$ cat src/rtl/elastic_pipe_register.sv
// Elastic register chain: DEPTH valid/ready stages with bubble collapsing, synchronous flush and occupancy count.
// Latency: DEPTH cycles from input transfer to out_valid; throughput 1 item/cycle.
// Backpressure: in_ready is combinational from out_ready; optional stall counter under ELASTIC_PIPE_STALL_CNT_EN.
module elastic_pipe_register #(
  parameter int WIDTH = 16,
  parameter int DEPTH = 2,
  parameter int CNT_W = $clog2(DEPTH + 1)
) (
  input  logic             CLK,
  input  logic             RST_N,
  input  logic             flush,
  input  logic             in_valid,
  output logic             in_ready,
  input  logic [WIDTH-1:0] in_data,
  output logic             out_valid,
  input  logic             out_ready,
  output logic [WIDTH-1:0] out_data,
  output logic [CNT_W-1:0] occupancy,
  output logic [15:0]      stall_count
);

  logic [DEPTH-1:0] r_v;
  logic [WIDTH-1:0] r_d [DEPTH];
  logic [DEPTH-1:0] w_adv;
  logic             w_in_fire;
  logic [CNT_W-1:0] w_occ;

  // A stage may load when it is empty, or its successor is empty or itself moving on.
  always_comb begin
    w_adv            = '0;
    w_adv[DEPTH-1]   = !r_v[DEPTH-1] | out_ready;
    for (int i = DEPTH - 2; i >= 0; i--) begin
      w_adv[i] = !r_v[i] | (r_v[i+1] ? w_adv[i+1] : 1'b1);
    end
  end

  assign in_ready  = w_adv[0] & !flush;
  assign w_in_fire = in_valid & in_ready;

  always_ff @(posedge CLK or negedge RST_N) begin
    if (!RST_N) begin
      r_v <= '0;
    end else if (flush) begin
      r_v <= '0;
    end else begin
      for (int i = 1; i < DEPTH; i++) begin
        if (w_adv[i]) r_v[i] <= r_v[i-1];
      end
      if (w_adv[0]) r_v[0] <= w_in_fire;
    end
  end

  // Data only toggles when a valid item actually lands; contents of empty stages are don't-care.
  always_ff @(posedge CLK or negedge RST_N) begin
    if (!RST_N) begin
      for (int i = 0; i < DEPTH; i++) r_d[i] <= '0;
    end else begin
      for (int i = 1; i < DEPTH; i++) begin
        if (w_adv[i] && r_v[i-1]) r_d[i] <= r_d[i-1];
      end
      if (w_in_fire) r_d[0] <= in_data;
    end
  end

  always_comb begin
    w_occ = '0;
    for (int i = 0; i < DEPTH; i++) begin
      w_occ = w_occ + CNT_W'(r_v[i]);
    end
  end

  assign out_valid = r_v[DEPTH-1];
  assign out_data  = r_d[DEPTH-1];
  assign occupancy = w_occ;

`ifdef ELASTIC_PIPE_STALL_CNT_EN
  logic [15:0] r_stall_cnt;

  always_ff @(posedge CLK or negedge RST_N) begin
    if (!RST_N) begin
      r_stall_cnt <= 16'h0000;
    end else if (flush) begin
      r_stall_cnt <= 16'h0000;
    end else if (out_valid && !out_ready && (r_stall_cnt != 16'hFFFF)) begin
      r_stall_cnt <= r_stall_cnt + 16'd1;
    end
  end

  assign stall_count = r_stall_cnt;
`else
  assign stall_count = 16'h0000;
`endif

endmodule
$ cat config.mk
export PLATFORM = ihp-sg13g2
export DESIGN_NAME = elastic_pipe_register
export DESIGN_NICKNAME = d
export VERILOG_FILES = /design/src/rtl/elastic_pipe_register.sv
export SDC_FILE = /design/constraint.sdc
export NUM_CORES = 1
export LEC_CHECK = 0
export BUFFER_PORTS_ARGS = -buffer_cell sg13g2_buf_2
export CORE_MARGIN = 25
export CORE_UTILIZATION = 50
export DETAILED_ROUTE_END_ITERATION = 8
export PLACE_DENSITY = 0.9
export SYNTH_ARGS = -nofsm -noshare
export SYNTH_HDL_FRONTEND = slang
export SYNTH_SLANG_ARGS = --single-unit
$ cat constraint.sdc
create_clock -name CLK -period 1 [get_ports CLK]
set_input_delay 0.2 -clock CLK [delete_from_list [all_inputs] [get_ports CLK]]
set_output_delay 0.2 -clock CLK [all_outputs]
set_load 0.01 [all_outputs]
$ cat ihp-sg13g2_excerpts/config.mk
# Excerpt of ihp-sg13g2/config.mk
# The design's config.mk overrides what is set with ?=.
export DONT_USE_CELLS += \
sg13g2_lgcp_1 \
sg13g2_sighold \
sg13g2_slgcp_1 \
sg13g2_dfrbp_2
export CORE_MARGIN ?= 17.5
export PLACE_DENSITY ?= 0.65
export MIN_ROUTING_LAYER    ?= Metal2
export MAX_ROUTING_LAYER    ?= Metal5
$ cat ihp-sg13g2_excerpts/tech.lef
# Excerpt of ihp-sg13g2/lef/sg13g2_tech.lef
LAYER Metal1
  TYPE ROUTING ;
  DIRECTION HORIZONTAL ;
  PITCH 0.42 ;
  WIDTH 0.16 ;
END Metal1
LAYER Metal2
  TYPE ROUTING ;
  DIRECTION VERTICAL ;
  PITCH 0.48 ;
  WIDTH 0.20 ;
END Metal2
LAYER Metal3
  TYPE ROUTING ;
  DIRECTION HORIZONTAL ;
  PITCH 0.42 ;
  WIDTH 0.20 ;
END Metal3
LAYER Metal4
  TYPE ROUTING ;
  DIRECTION VERTICAL ;
  PITCH 0.48 ;
  WIDTH 0.20 ;
END Metal4
LAYER Metal5
  TYPE ROUTING ;
  DIRECTION HORIZONTAL ;
  PITCH 0.42 ;
  WIDTH 0.20 ;
END Metal5
# Excerpt of ihp-sg13g2/lef/sg13g2_stdcell.lef
SITE CoreSite
  CLASS CORE ;
  SIZE 0.48 BY 3.78 ;
END CoreSite
$ cat ihp-sg13g2_excerpts/setRC.tcl
# Excerpt of ihp-sg13g2/setRC.tcl
# Resistance in kohm and capacitance in pF, per um of wire. Final timing uses extracted values instead.
set_layer_rc -layer Metal2 -resistance 2.53519E-03 -capacitance 1.69121E-04
set_layer_rc -layer Metal3 -resistance 1.54329E-03 -capacitance 1.82832E-04
set_layer_rc -layer Metal4 -resistance 6.31424E-04 -capacitance 1.66454E-04
set_layer_rc -layer Metal5 -resistance 6.84051E-04 -capacitance 8.57431E-05
set_wire_rc -signal -resistance 2.07259E-03 -capacitance 1.73072E-04
set_wire_rc -clock -resistance 2.48603E-03 -capacitance 1.44812E-04
$ cat ihp-sg13g2_excerpts/cells.lib
/* An excerpt, not the whole library; the values are those that the flow read. Cells: for some kinds
   of gate, the type with the most instances after synthesis of run 1. It also covers part of the
   worst setup path after layout of run 1. Some of that path's arcs have their delay table, in full.
   Everything else is left out. */
/* ihp-sg13g2/lib/sg13g2_stdcell_typ_1p20V_25C.lib */
library (sg13g2_stdcell_typ_1p20V_25C) {
  delay_model : table_lookup;
  capacitive_load_unit (1,pf);
  leakage_power_unit : "1pW";
  time_unit : "1ns";
  voltage_unit : "1V";
  nom_temperature : 25;
  nom_voltage : 1.2;
  operating_conditions (sg13g2_stdcell_typ_1p20V_25C) {
    process : 1;
    temperature : 25;
    voltage : 1.2;
  }
  lu_table_template (TIMING_DELAY_7x7ds1) {
    variable_1 : input_net_transition;
    variable_2 : total_output_net_capacitance;
  }
  cell (sg13g2_a21oi_1) {
    area : 9.072;
    cell_leakage_power : 114.477;
    pin (Y) {
      direction : "output";
      function : "!((A1*A2)+B1)";
    }
    pin (A1) {
      direction : "input";
      capacitance : 0.00301392;
      rise_capacitance : 0.00298592;
      fall_capacitance : 0.00304192;
    }
    pin (A2) {
      direction : "input";
      capacitance : 0.00304949;
      rise_capacitance : 0.00309582;
      fall_capacitance : 0.00300316;
    }
    pin (B1) {
      direction : "input";
      capacitance : 0.00287829;
      rise_capacitance : 0.0029488;
      fall_capacitance : 0.00280779;
    }
  }
  cell (sg13g2_buf_1) {
    area : 7.2576;
    cell_leakage_power : 110.317;
    pin (X) {
      direction : "output";
      function : "A";
    }
    pin (A) {
      direction : "input";
      capacitance : 0.00226339;
      rise_capacitance : 0.00229273;
      fall_capacitance : 0.00223405;
    }
  }
  cell (sg13g2_buf_2) {
    area : 9.072;
    pin (X) {
      direction : "output";
      function : "A";
      timing () {
        related_pin : "A";
        timing_sense : positive_unate;
        timing_type : combinational;
        cell_fall (TIMING_DELAY_7x7ds1) {
          index_1 ("0.0186, 0.0966, 0.174, 0.3294, 0.6408, 1.263, 2.5074");
          index_2 ("0.001, 0.0468, 0.078, 0.1296, 0.216, 0.36, 0.6");
          values ( \
            "0.0610477, 0.122568, 0.157706, 0.215185, 0.311077, 0.470558, 0.736255", \
            "0.0973287, 0.160149, 0.195372, 0.252816, 0.348678, 0.508213, 0.773823", \
            "0.121182, 0.185907, 0.221283, 0.278717, 0.374545, 0.533945, 0.799671", \
            "0.154834, 0.224317, 0.259635, 0.317004, 0.4127, 0.572011, 0.837483", \
            "0.200369, 0.278554, 0.314848, 0.371552, 0.466412, 0.625818, 0.890958", \
            "0.25536, 0.348347, 0.386094, 0.442896, 0.537948, 0.696205, 0.961124", \
            "0.323575, 0.436744, 0.478766, 0.539276, 0.635419, 0.794093, 1.05872" \
          );
        }
      }
    }
    pin (A) {
      direction : "input";
      capacitance : 0.00261926;
      rise_capacitance : 0.002663;
      fall_capacitance : 0.00257552;
    }
  }
  cell (sg13g2_dfrbpq_1) {
    area : 48.9888;
    cell_leakage_power : 510.516;
    pin (Q) {
      direction : "output";
      function : "IQ";
    }
    pin (CLK) {
      direction : "input";
      capacitance : 0.00276968;
      rise_capacitance : 0.00296935;
      fall_capacitance : 0.00253673;
    }
    pin (D) {
      direction : "input";
      capacitance : 0.00141962;
      rise_capacitance : 0.00140953;
      fall_capacitance : 0.00142972;
    }
    pin (RESET_B) {
      direction : "input";
      capacitance : 0.00508666;
      rise_capacitance : 0.00509659;
      fall_capacitance : 0.00507838;
    }
    ff (IQ,IQN) {
      clear : "RESET_B'";
      clocked_on : "CLK";
      next_state : "D";
    }
  }
  cell (sg13g2_dfrbpq_2) {
    area : 50.8032;
    pin (Q) {
      direction : "output";
      function : "IQ";
      timing () {
        related_pin : "CLK";
        timing_sense : non_unate;
        timing_type : rising_edge;
        cell_rise (TIMING_DELAY_7x7ds1) {
          index_1 ("0.0186, 0.0966, 0.174, 0.3294, 0.6408, 1.263, 2.5074");
          index_2 ("0.001, 0.0468, 0.078, 0.1296, 0.216, 0.36, 0.6");
          values ( \
            "0.167479, 0.239245, 0.282804, 0.354412, 0.474129, 0.673521, 1.006", \
            "0.205028, 0.276785, 0.320311, 0.392013, 0.511729, 0.711206, 1.04357", \
            "0.230715, 0.302456, 0.345941, 0.417511, 0.537241, 0.736556, 1.0695", \
            "0.269105, 0.340814, 0.384362, 0.455974, 0.575667, 0.774967, 1.10725", \
            "0.3243, 0.396061, 0.439583, 0.511148, 0.630938, 0.830225, 1.16242", \
            "0.400433, 0.47233, 0.515871, 0.587529, 0.707205, 0.906748, 1.23883", \
            "0.502744, 0.575123, 0.618683, 0.690349, 0.810033, 1.00941, 1.34157" \
          );
        }
      }
    }
    pin (CLK) {
      direction : "input";
      capacitance : 0.00277906;
      rise_capacitance : 0.00297907;
      fall_capacitance : 0.00254571;
    }
    pin (D) {
      direction : "input";
      capacitance : 0.00142328;
      rise_capacitance : 0.00141333;
      fall_capacitance : 0.00143324;
    }
    pin (RESET_B) {
      direction : "input";
      capacitance : 0.00513072;
      rise_capacitance : 0.00514108;
      fall_capacitance : 0.00512209;
    }
    ff (IQ,IQN) {
      clear : "RESET_B'";
      clocked_on : "CLK";
      next_state : "D";
    }
  }
  cell (sg13g2_mux2_1) {
    area : 18.144;
    cell_leakage_power : 246.339;
    pin (X) {
      direction : "output";
      function : "(!S*A0)+(S*A1)";
    }
    pin (A0) {
      direction : "input";
      capacitance : 0.00278055;
      rise_capacitance : 0.00282301;
      fall_capacitance : 0.00273808;
    }
    pin (A1) {
      direction : "input";
      capacitance : 0.00288461;
      rise_capacitance : 0.0029269;
      fall_capacitance : 0.00284232;
    }
    pin (S) {
      direction : "input";
      capacitance : 0.00505031;
      rise_capacitance : 0.00509659;
      fall_capacitance : 0.00500403;
    }
  }
  cell (sg13g2_nand3b_1) {
    area : 12.7008;
    cell_leakage_power : 134.524;
    pin (Y) {
      direction : "output";
      function : "!(!A_N*B*C)";
      timing () {
        related_pin : "C";
        timing_sense : negative_unate;
        timing_type : combinational;
        cell_fall (TIMING_DELAY_7x7ds1) {
          index_1 ("0.0186, 0.0966, 0.174, 0.3294, 0.6408, 1.263, 2.5074");
          index_2 ("0.001, 0.0234, 0.039, 0.0648, 0.108, 0.18, 0.3");
          values ( \
            "0.0602347, 0.196311, 0.289526, 0.443685, 0.701302, 1.13078, 1.84671", \
            "0.0852217, 0.226951, 0.320666, 0.475036, 0.733121, 1.16292, 1.87931", \
            "0.10193, 0.253028, 0.347963, 0.502714, 0.761096, 1.19073, 1.90678", \
            "0.125252, 0.297875, 0.3982, 0.556315, 0.81563, 1.24579, 1.96327", \
            "0.156048, 0.372453, 0.48493, 0.655241, 0.923731, 1.35708, 2.07363", \
            "0.194118, 0.488339, 0.623842, 0.820704, 1.115, 1.57035, 2.29791", \
            "0.252543, 0.653643, 0.835225, 1.07949, 1.42691, 1.93549, 2.71271" \
          );
        }
      }
    }
    pin (A_N) {
      direction : "input";
      capacitance : 0.00222256;
      rise_capacitance : 0.00225252;
      fall_capacitance : 0.00219259;
    }
    pin (B) {
      direction : "input";
      capacitance : 0.00297309;
      rise_capacitance : 0.00307879;
      fall_capacitance : 0.00286738;
    }
    pin (C) {
      direction : "input";
      capacitance : 0.00298984;
      rise_capacitance : 0.00311115;
      fall_capacitance : 0.00286853;
    }
  }
}
; Use of the excerpt's cells after synthesis of run 1
[synth_cell_usage]
columns = cell, count, total_area_um2
row1 = dfrbpq_1, 34, 1665.6
row2 = buf_1, 32, 232.2
row3 = mux2_1, 26, 471.7
row4 = nand3b_1, 2, 25.4
row5 = a21oi_1, 2, 18.1
row6 = other types (10), 17, 283.0
row7 = total, 113, 2696.2

; Cell delays on the worst setup path of the routed design of run 1
; With extracted wires. A load is pins plus wire; the timer also models wire resistance, so a delay can differ from the table's value at that load.
[layout_launch]
path_type = reg2out
launch_clk_at_ns = 0.2154
[layout_arcs]
columns = cell, pins, edges, wire_delay_in_ns, input_slew_ns, fanout, load_pF, arc_delay_ns, out_arrival_ns
row1 = dfrbpq_2, CLK->Q, rise->rise, 0.0000, 0.0397, 2, 0.0081, 0.1888, 0.4042
row2 = nand3b_1, C->Y, rise->fall, 0.0001, 0.0315, 2, 0.0073, 0.1026, 0.5069
row3 = buf_1, A->X, fall->fall, 0.0001, 0.0852, 2, 0.0082, 0.0989, 0.6058
row4 = nor2b_1, B_N->Y, fall->fall, 0.0001, 0.0360, 1, 0.0049, 0.0758, 0.6818
row5 = buf_2, A->X, fall->fall, 0.0001, 0.0291, 1, 0.0148, 0.0843, 0.7662
[layout_capture]
arrival_ns = 0.7666
required_time_ns = 0.8000
slack_ns = 0.0334

==> results of run 1 <==
## sequential cells by signal, indices dropped and copies added (netlist names)
| signal | count |
|---|---|
| out_data | 16 |
| r_d | 16 |
| r_v | 2 |
## worst max-delay path, cell delays in order (launching register included)
cell and delay (ns):
dfrbpq_2 0.19, nand3b_1 0.10, buf_1 0.10, nor2b_1 0.08, buf_2 0.08
## final timing paths
path	to	cells past startpoint	slack, ns
setup / recovery	in_ready	4	0.03
hold / removal	r_v[1]	2	0.12
setup reg to reg	out_data[4]	5	0.07
hold reg to reg	out_data[0]	1	0.32
max in group asynchronous	out_data[8]	2	0.51
min in group asynchronous	r_d[30]	1	0.21
## where the power goes
part / internal (mW) / switching (mW) / total (mW)
logic: 0.278 / 0.182 / 0.460
registers: 2.17 / 0.0878 / 2.25
clock network: 0.347 / 0.312 / 0.659
total: 2.79 / 0.582 / 3.37
## placed cells by master (no fill, tap or decap), types with 2 or more instances in the layout
| master | count |
|---|---|
| buf_4 | 10 |
| mux2_2 | 6 |
| a21oi_1 | 2 |
| nand3b_1 | 2 |
| buf_2 | 44 |
| buf_8 | 2 |
| mux2_1 | 26 |
| dfrbpq_1 | 33 |
| buf_1 | 7 |
| tielo | 16 |
| inv_1 | 8 |
## cells by family (layout without fill, tap and decap cells)
family	after synthesis	in the layout	synth area share
buffers and inverters	37	71	0.124
DFF	34	34	0.618
muxes	32	32	0.219
and+or+nand+nor	6	6	0.0236
AOI/OAI and AO/OA	2	2	0.00673
other	1	16	0.00269
xor gates and xnor gates	1	1	0.00538
## per-layer routing
layer,track usage,wire length [µm]
Metal2,0.119,2630
Metal3,0.0654,2020
Metal4,0,102
Metal5,0,0
## repair_timing
item	4_1_cts	5_1_grt
hold endpoints to repair	0	0
pin swaps	1	0
setup buffers	2	0
gates resized for setup	1	2
endpoints found under the setup margin	1	12
## final cells by class
class | count | area, µm²
Clock buffer | 9 | 131
Clock inverter | 6 | 32.7
Fill cell | 255 | 2080
Inverter | 2 | 10.9
Multi-Input combinational cell | 41 | 688
Sequential cell | 34 | 1670
Tie cell | 16 | 116
Timing Repair Buffer | 54 | 512
==> results.toml, run 1 <==
[placed_design]
place_area_mm2 = 0.00297
place_congestion = 0.519
post-dp-hpwl_mm = 3.92
io_buffers = 40
dpl.cell_count = 145
dp_slack_ns = -0.0221

[routing]
routed_wl_mm = 4.75
vias = 825
wl_per_cell_um = 29.3
ant_nets = 0
drt_first_iter_violations = 50
drt_first_pass_iters = 4
via_per_inst = 5.09
drcViolationCount = 0

[die]
start_util = 0.515
die_h_um = 123
dieArea_mm2 = 0.0152
taps = 0
fp.dieW_um = 123
ios = 57
coreArea_mm2 = 0.00524
rows = 19

[critical_path]
startpoint_type = "flip-flop"
worstSetupPathType = "reg -> out"
crit_path_max_fanout = 2
cp.arrival_ns = 0.77
worstPathRequired_ns = 0.80
startpoint = "r_v[1]"
endpoint_kind = "output port"
reg2reg_from = "r_v[1]"

[final_layout]
final_area_mm2 = 0.00316
diodes = 0
syn2layout_area_growth_pct = 17.1
fin_util = 0.602
fin_nets = 179
layout-drive-gt1-share = 0.395
fin_cells = 162

[synth]
synth-main-ff-cell = "dfrbpq_1"
ys_top_cells_by_area = "dfrbpq_1 (62%), mux2_1 (17%), buf_1 (8.6%)"
ys_types = 15
ys_ff_latch = 34
syn_area_per_cell_um2 = 23.9
synth_top_area_cell = "dfrbpq_1"
syn_inst = 113
synthMostInstantiatedCell = "dfrbpq_1"
synth-seq-area-share = 0.618
synthTopCellsByCount = "dfrbpq_1 (34), buf_1 (32), mux2_1 (26)"
yosysWarnings = 1
netlist_area_mm2 = 0.00270
synth_top_area_frac = 0.618

[clocking]
clock-sinks = 34
clkLatencyLatePin_ns = 0.22
postCtsHoldBufs = 0
cts_tree = "built"
h-tree-depth = 3
numCtsBuffers = 9
root_buffer = "buf_4"
clkTransAtPathRegs_ns = 0.04
cts_max_path_buffers = 2

[timing]
drv_slew = 0
hold_viol = 0
fanout_violations = 0
post-route-min-period_ns = 0.967
setup_violations = 0
tns_ns = 0
setup_slack_ns = 0.0334
fmax_mhz = 1030
period_share = 0.967
finClkSkew_ns = 0.00531
tightest_slew_ns = 0.204
rsz0062_at_grt = "true"
max_slew_margin = 0.919
holdWs_ns = 0.117

[power_and_ir_drop]
power_mw = 3.37
leakage_nw = 153
vdd_drop_max_mv = 5.31
p_per_area_mw_per_mm2 = 1070

[global_route]
overflow = 0
antenna_found_initial = 0
grt_pass1_vias = 954
grt_pass1_wl_mm = 7.04
grt_max_degree = 9
grt.total_usage = 0.0446

[run_status]
status = "finished clean"

[run]
cap_viol_max_count = 0

[hold_path]
min_from = "flush"
hp-class = "in -> reg"
No activity file was read; power rests on OpenSTA's default activity.
==> inputs of run 2 (changes only) <==
ABC_AREA = 1   (was not set)
PLACE_DENSITY = 0.88   (was 0.9)
==> run 2 against run 1 <==
Net effect:
- maximum frequency increased by 3.7%
- clock power hardly changed
- sequential cell count is the same
- final cell count up 46%
- critical path depth rose by 1
- cell area grew 8.6%
- synthesized cell count increased by 65%
- register-to-register slack is essentially flat
- first-iteration DRC count rose by 80%
- clock skew up 0.00054 ns
- count of clock-buffer cells in the layout did not move
- global-route usage rose by 0.36 points
- largest cell class unchanged
==> results.toml, run 2 <==
[routing]
wl_metal4_um = 174
routed_wl_mm = 5.51
ant_nets = 0
vias = 1242
wl_per_cell_um = 23.3
dr_wl_metal3_mm = 2.33
wl_metal2_mm = 3.01
drt_first_pass_iters = 4
drt_first_iter_violations = 90
via_per_inst = 5.26
drcViolationCount = 0

[timing]
fanout_violations = 0
period_share = 0.932
rsz0062_at_grt = "false"
tns_ns = 0
drv_slew = 0
tightest_slew_ns = 0.233
finClkSkew_ns = 0.00585
max_slew_margin = 0.907
post-route-min-period_ns = 0.932
setup_slack_ns = 0.0682
setup_violations = 0
hold_viol = 0
fmax_mhz = 1070

[placed_design]
place_congestion = 0.492
io_buffers = 40
dp_slack_ns = 0.0435
post-dp-hpwl_mm = 4.39

[critical_path]
endpoint_kind = "flip-flop"
worstPathRequired_ns = 1.09
crit_path_max_fanout = 5
worstSetupPathType = "reg -> reg"
cp.arrival_ns = 1.02
reg2reg_from = "r_v[0]"
startpoint = "r_v[0]"
rr_worst_depth = 5
startpoint_type = "flip-flop"

[clocking]
h-tree-depth = 3
numCtsBuffers = 9
cts_setup_buffers = 0
postCtsHoldBufs = 0
clkTransAtPathRegs_ns = 0.04
cts_max_path_buffers = 2
cts_tree = "built"
root_buffer = "buf_4"
clock-sinks = 34
clkLatencyLatePin_ns = 0.21

[hold_path]
min_from = "flush"
hp-class = "in -> reg"
holdPathStages = 2

[synth]
ys_top_cells_by_area = "dfrbpq_1 (56%), buf_1 (8.3%), nand2_1 (7.6%)"
synth_top_area_frac = 0.559
synth_top_area_cell = "dfrbpq_1"
syn_inst = 187
syn_area_per_cell_um2 = 15.9
ys_types = 15
yosysWarnings = 1
synth-seq-area-share = 0.559
synth-main-ff-cell = "dfrbpq_1"
netlist_area_mm2 = 0.00298
ys_ff_latch = 34
synthTopCellsByCount = "buf_1 (34), dfrbpq_1 (34), nand2_1 (31)"

[global_route]
grt.total_usage = 0.0482
grt_max_degree = 9
grt_pass1_vias = 1237
overflow = 0
grt_pass1_wl_mm = 8.19
antenna_found_initial = 0

[run_status]
status = "finished clean"

[final_layout]
fin_nets = 253
diodes = 0
layout-drive-gt1-share = 0.322
syn2layout_area_growth_pct = 15.1
final_common_cell = "buf_2"
layout_common_cells = "buf_2 (43), dfrbpq_1 (34), nand2_1 (31)"
fin_util = 0.594

[die]
coreArea_mm2 = 0.00577
ios = 57
taps = 0
fp.dieW_um = 127
dieArea_mm2 = 0.0162
die_h_um = 127
start_util = 0.516
rows = 20

[power_and_ir_drop]
intPower_mw = 2.61
leakage_nw = 165
p_per_area_mw_per_mm2 = 936
vdd_drop_max_mv = 5.60
combPwrFrac = 0.121
p_seq_frac = 0.674
power_mw = 3.21
power_switching_mw = 0.599
swShare = 0.187
clockPowerShare = 0.206

[run]
cap_viol_max_count = 0
-- run 2: cell count changes after synthesis, sizes merged, moves of 7 or more --
| cell | change |
|---|---|
| o21ai | +16 |
| nand2 | +50 |
| mux2 | -32 |
| inv | +19 |
| nand4 | +16 |
| buf | +7 |
-- run 2: routing by layer --
| metal | GRT usage | share of wire |
|---|---|---|
| Metal5 | 0 | 0 |
| Metal4 | 0 | 0.032 |
| Metal3 | 0.0716 | 0.42 |
| Metal2 | 0.128 | 0.55 |
-- run 2: power groups by stage --
| stage | sequential [mW] | combinational (mW) | clock (mW) |
|---|---|---|---|
| floorplan | 2.16 | 0.269 | 0 |
| global placement | 2.18 | 0.376 | 0 |
| detailed placement | 2.18 | 0.388 | 0 |
| CTS | 2.17 | 0.394 | 0.672 |
| global route | 2.18 | 0.438 | 0.729 |
| finish | 2.16 | 0.387 | 0.660 |
-- run 2: per-stage QoR --
stage | cell area [µm²] | cells | hold slack, ns
final | 3430 | 236 | 0.128
after global routing | 3430 | 236 | 0.114
after CTS | 3430 | 236 | 0.122
after detailed placement | 3260 | 221 | 0.278
after global placement | 3260 | 221 | 0.277
after floorplan | 3090 | 202 | 0.253
-- run 2: final cells by class --
cell class                 count  area (µm²)
sequential                    34        1670
clock buffer                   9         131
fill                         311        2340
tie                           16         116
clock inverter                 6        32.7
inverter                      21         118
multi-input combinational     89         822
timing repair buffer          61         544
-- run 2: logic make-up (layout without fill, tap and decap cells) --
kind of cell,count (synthesis),in the layout,share of synthesized area
AO/OA/AOI/OAI,19,19,0.0579
XOR/XNOR,1,1,0.00487
buffers and inverters,63,97,0.163
flip-flops,34,34,0.559
other,1,16,0.00244
AND/OR/NAND/NOR,69,69,0.213
-- run 2: worst paths after layout --
path                                endpoint  slack [ns]
worst max-delay path                 r_d[31]        0.07
worst min-delay path                  r_v[0]        0.13
worst max register to register       r_d[31]        0.07
worst min register to register       r_d[22]        0.29
max in group asynchronous       out_data[10]        0.50
min in group asynchronous            r_d[26]        0.22
-- run 2: repair_timing --
item,CTS,global route
endpoints found under the hold margin,0,0
gates resized for setup,0,1
endpoints found under the setup margin,0,1
-- run 2: worst max-delay path, stage by stage (launching register included) --
cell	delay, ns
dfrbpq_1	0.22
nand3_1	0.08
nand3_1	0.22
buf_2	0.16
nand2_1	0.06
nand2_1	0.07
==> inputs of run 3 (changes only) <==
clock period = 1.1 ns   (was 1 ns; I/O delays follow)
==> run 3 against run 2 <==
Net effect:
- sequential share of layout area up 0.39 points
- die area is the same
- highest routed layer unchanged
- combinational power shrank 11%
==> results.toml, run 3 (synthesis results as in run 2) <==
[clocking]
cts_max_path_buffers = 2
clkLatencyLatePin_ns = 0.22
post_cts_resized = 0
clkTransAtPathRegs_ns = 0.04
h-tree-depth = 3
numCtsBuffers = 9
cts_setup_buffers = 0
root_buffer = "buf_4"
postCtsHoldBufs = 0
cts_tree = "built"
clock-sinks = 34

[final_layout]
multi_input_area_um2 = 822
fin_cells = 235
layout_common_cells = "buf_2 (45), dfrbpq_1 (34), nand2_1 (31)"
fillers = 316
syn2layout_area_growth_pct = 14.2
diodes = 0
fin_nets = 252
final_common_cell = "buf_2"
regArea_mm2 = 0.00167
layout-drive-gt1-share = 0.323

[die]
ios = 57
taps = 0
fp.dieW_um = 127
dieArea_mm2 = 0.0162
coreArea_mm2 = 0.00577
rows = 20
die_h_um = 127
start_util = 0.516

[timing]
finClkSkew_ns = 0.00490
period_share = 0.848
fmax_mhz = 1070
holdWs_ns = 0.148
max_slew_margin = 0.918
hold_viol = 0
drv_slew = 0
fanout_violations = 0
tns_ns = 0
setup_violations = 0
tightest_slew_ns = 0.206
rsz0062_at_grt = "false"
post-route-min-period_ns = 0.933

[placed_design]
dpl.cell_count = 220
io_buffers = 40
place_congestion = 0.495
post-dp-hpwl_mm = 4.25

[routing]
vias = 1199
drt_first_iter_violations = 40
wl_per_cell_um = 22.7
wl_metal2_mm = 2.93
drcViolationCount = 0
drt_first_pass_iters = 4
via_per_inst = 5.10
ant_nets = 0
routed_wl_mm = 5.33
wl_metal4_um = 61
dr_wl_metal3_mm = 2.34

[global_route]
grtUsagemetal4 = 0
grt_pass1_wl_mm = 8.17
grtUsagemetal3 = 0.0759
grt_max_degree = 9
antenna_found_initial = 0
grt_busiest_layer = "Metal2"
grt.total_usage = 0.0482
grt_pass1_vias = 1275
use_metal2 = 0.122
overflow = 0

[power_and_ir_drop]
intPower_mw = 2.37
clockPowerShare = 0.205
p_seq_frac = 0.677
vdd_drop_max_mv = 5.68
power_switching_mw = 0.533
p_per_area_mw_per_mm2 = 853
combPwrFrac = 0.118
leakage_nw = 166
swShare = 0.184

[critical_path]
endpoint_kind = "output port"
startpoint_type = "flip-flop"
worstPathRequired_ns = 0.88
worstSetupPathType = "reg -> out"
cp.arrival_ns = 0.71
crit_path_max_fanout = 5

[hold_path]
hp-class = "in -> reg"

[run_status]
status = "finished clean"

[run]
cap_viol_max_count = 0
[run 3: cell types whose count changed in the layout (fill, tap and decap cells not counted), sizes merged]
cell  before  now
buf       70   69
[run 3: final timing paths]
kind	startpoint	endpoint	slack (ns)	cells after the start
max in group asynchronous	RST_N	r_d[17]	0.54	3
worst min register to register	out_data[0]	out_data[0]	0.29	2
worst max-delay path	r_v[0]	in_ready	0.17	4
worst max register to register	r_v[0]	r_d[28]	0.19	5
min in group asynchronous	RST_N	r_v[1]	0.21	1
worst min-delay path	flush	r_v[1]	0.15	2
[run 3: cell type report]
cell class / instances / area share
tie: 16 / 0.0341
sequential: 34 / 0.490
clock inverter: 6 / 0.00960
multi-input combinational: 89 / 0.242
timing repair buffer: 60 / 0.152
clock buffer: 9 / 0.0384
inverter: 21 / 0.0347
[run 3: critical path: stages (launching register included)]
cell and delay [ns]:
dfrbpq_1 0.23, nand2_1 0.07, inv_1 0.05, a21oi_1 0.06, buf_2 0.09
[run 3: power by group through the flow]
| stage | registers, mW | clock network [mW] | logic (mW) |
|---|---|---|---|
| floorplan | 1.96 | 0 | 0.245 |
| global placement | 1.98 | 0 | 0.337 |
| detailed placement | 1.98 | 0 | 0.346 |
| CTS | 1.97 | 0.609 | 0.350 |
| global route | 1.98 | 0.668 | 0.395 |
| finish | 1.96 | 0.595 | 0.343 |
[run 3: metrics by stage]
stage	total power, mW	util	area [µm²]	setup slack, ns
detailed placement	2.33	0.561	3240	0.142
CTS	2.93	0.590	3400	0.157
global route	3.04	0.590	3400	0.0715
global placement	2.32	0.561	3240	0.193
finish	2.90	0.590	3400	0.167
floorplan	2.21	-	3090	0.266
[run 3: metal layers]
layer,up-vias,part of all wire
Metal5,-,0
Metal4,0,0.011
Metal3,16,0.44
Metal2,520,0.55
Metal1,663,-
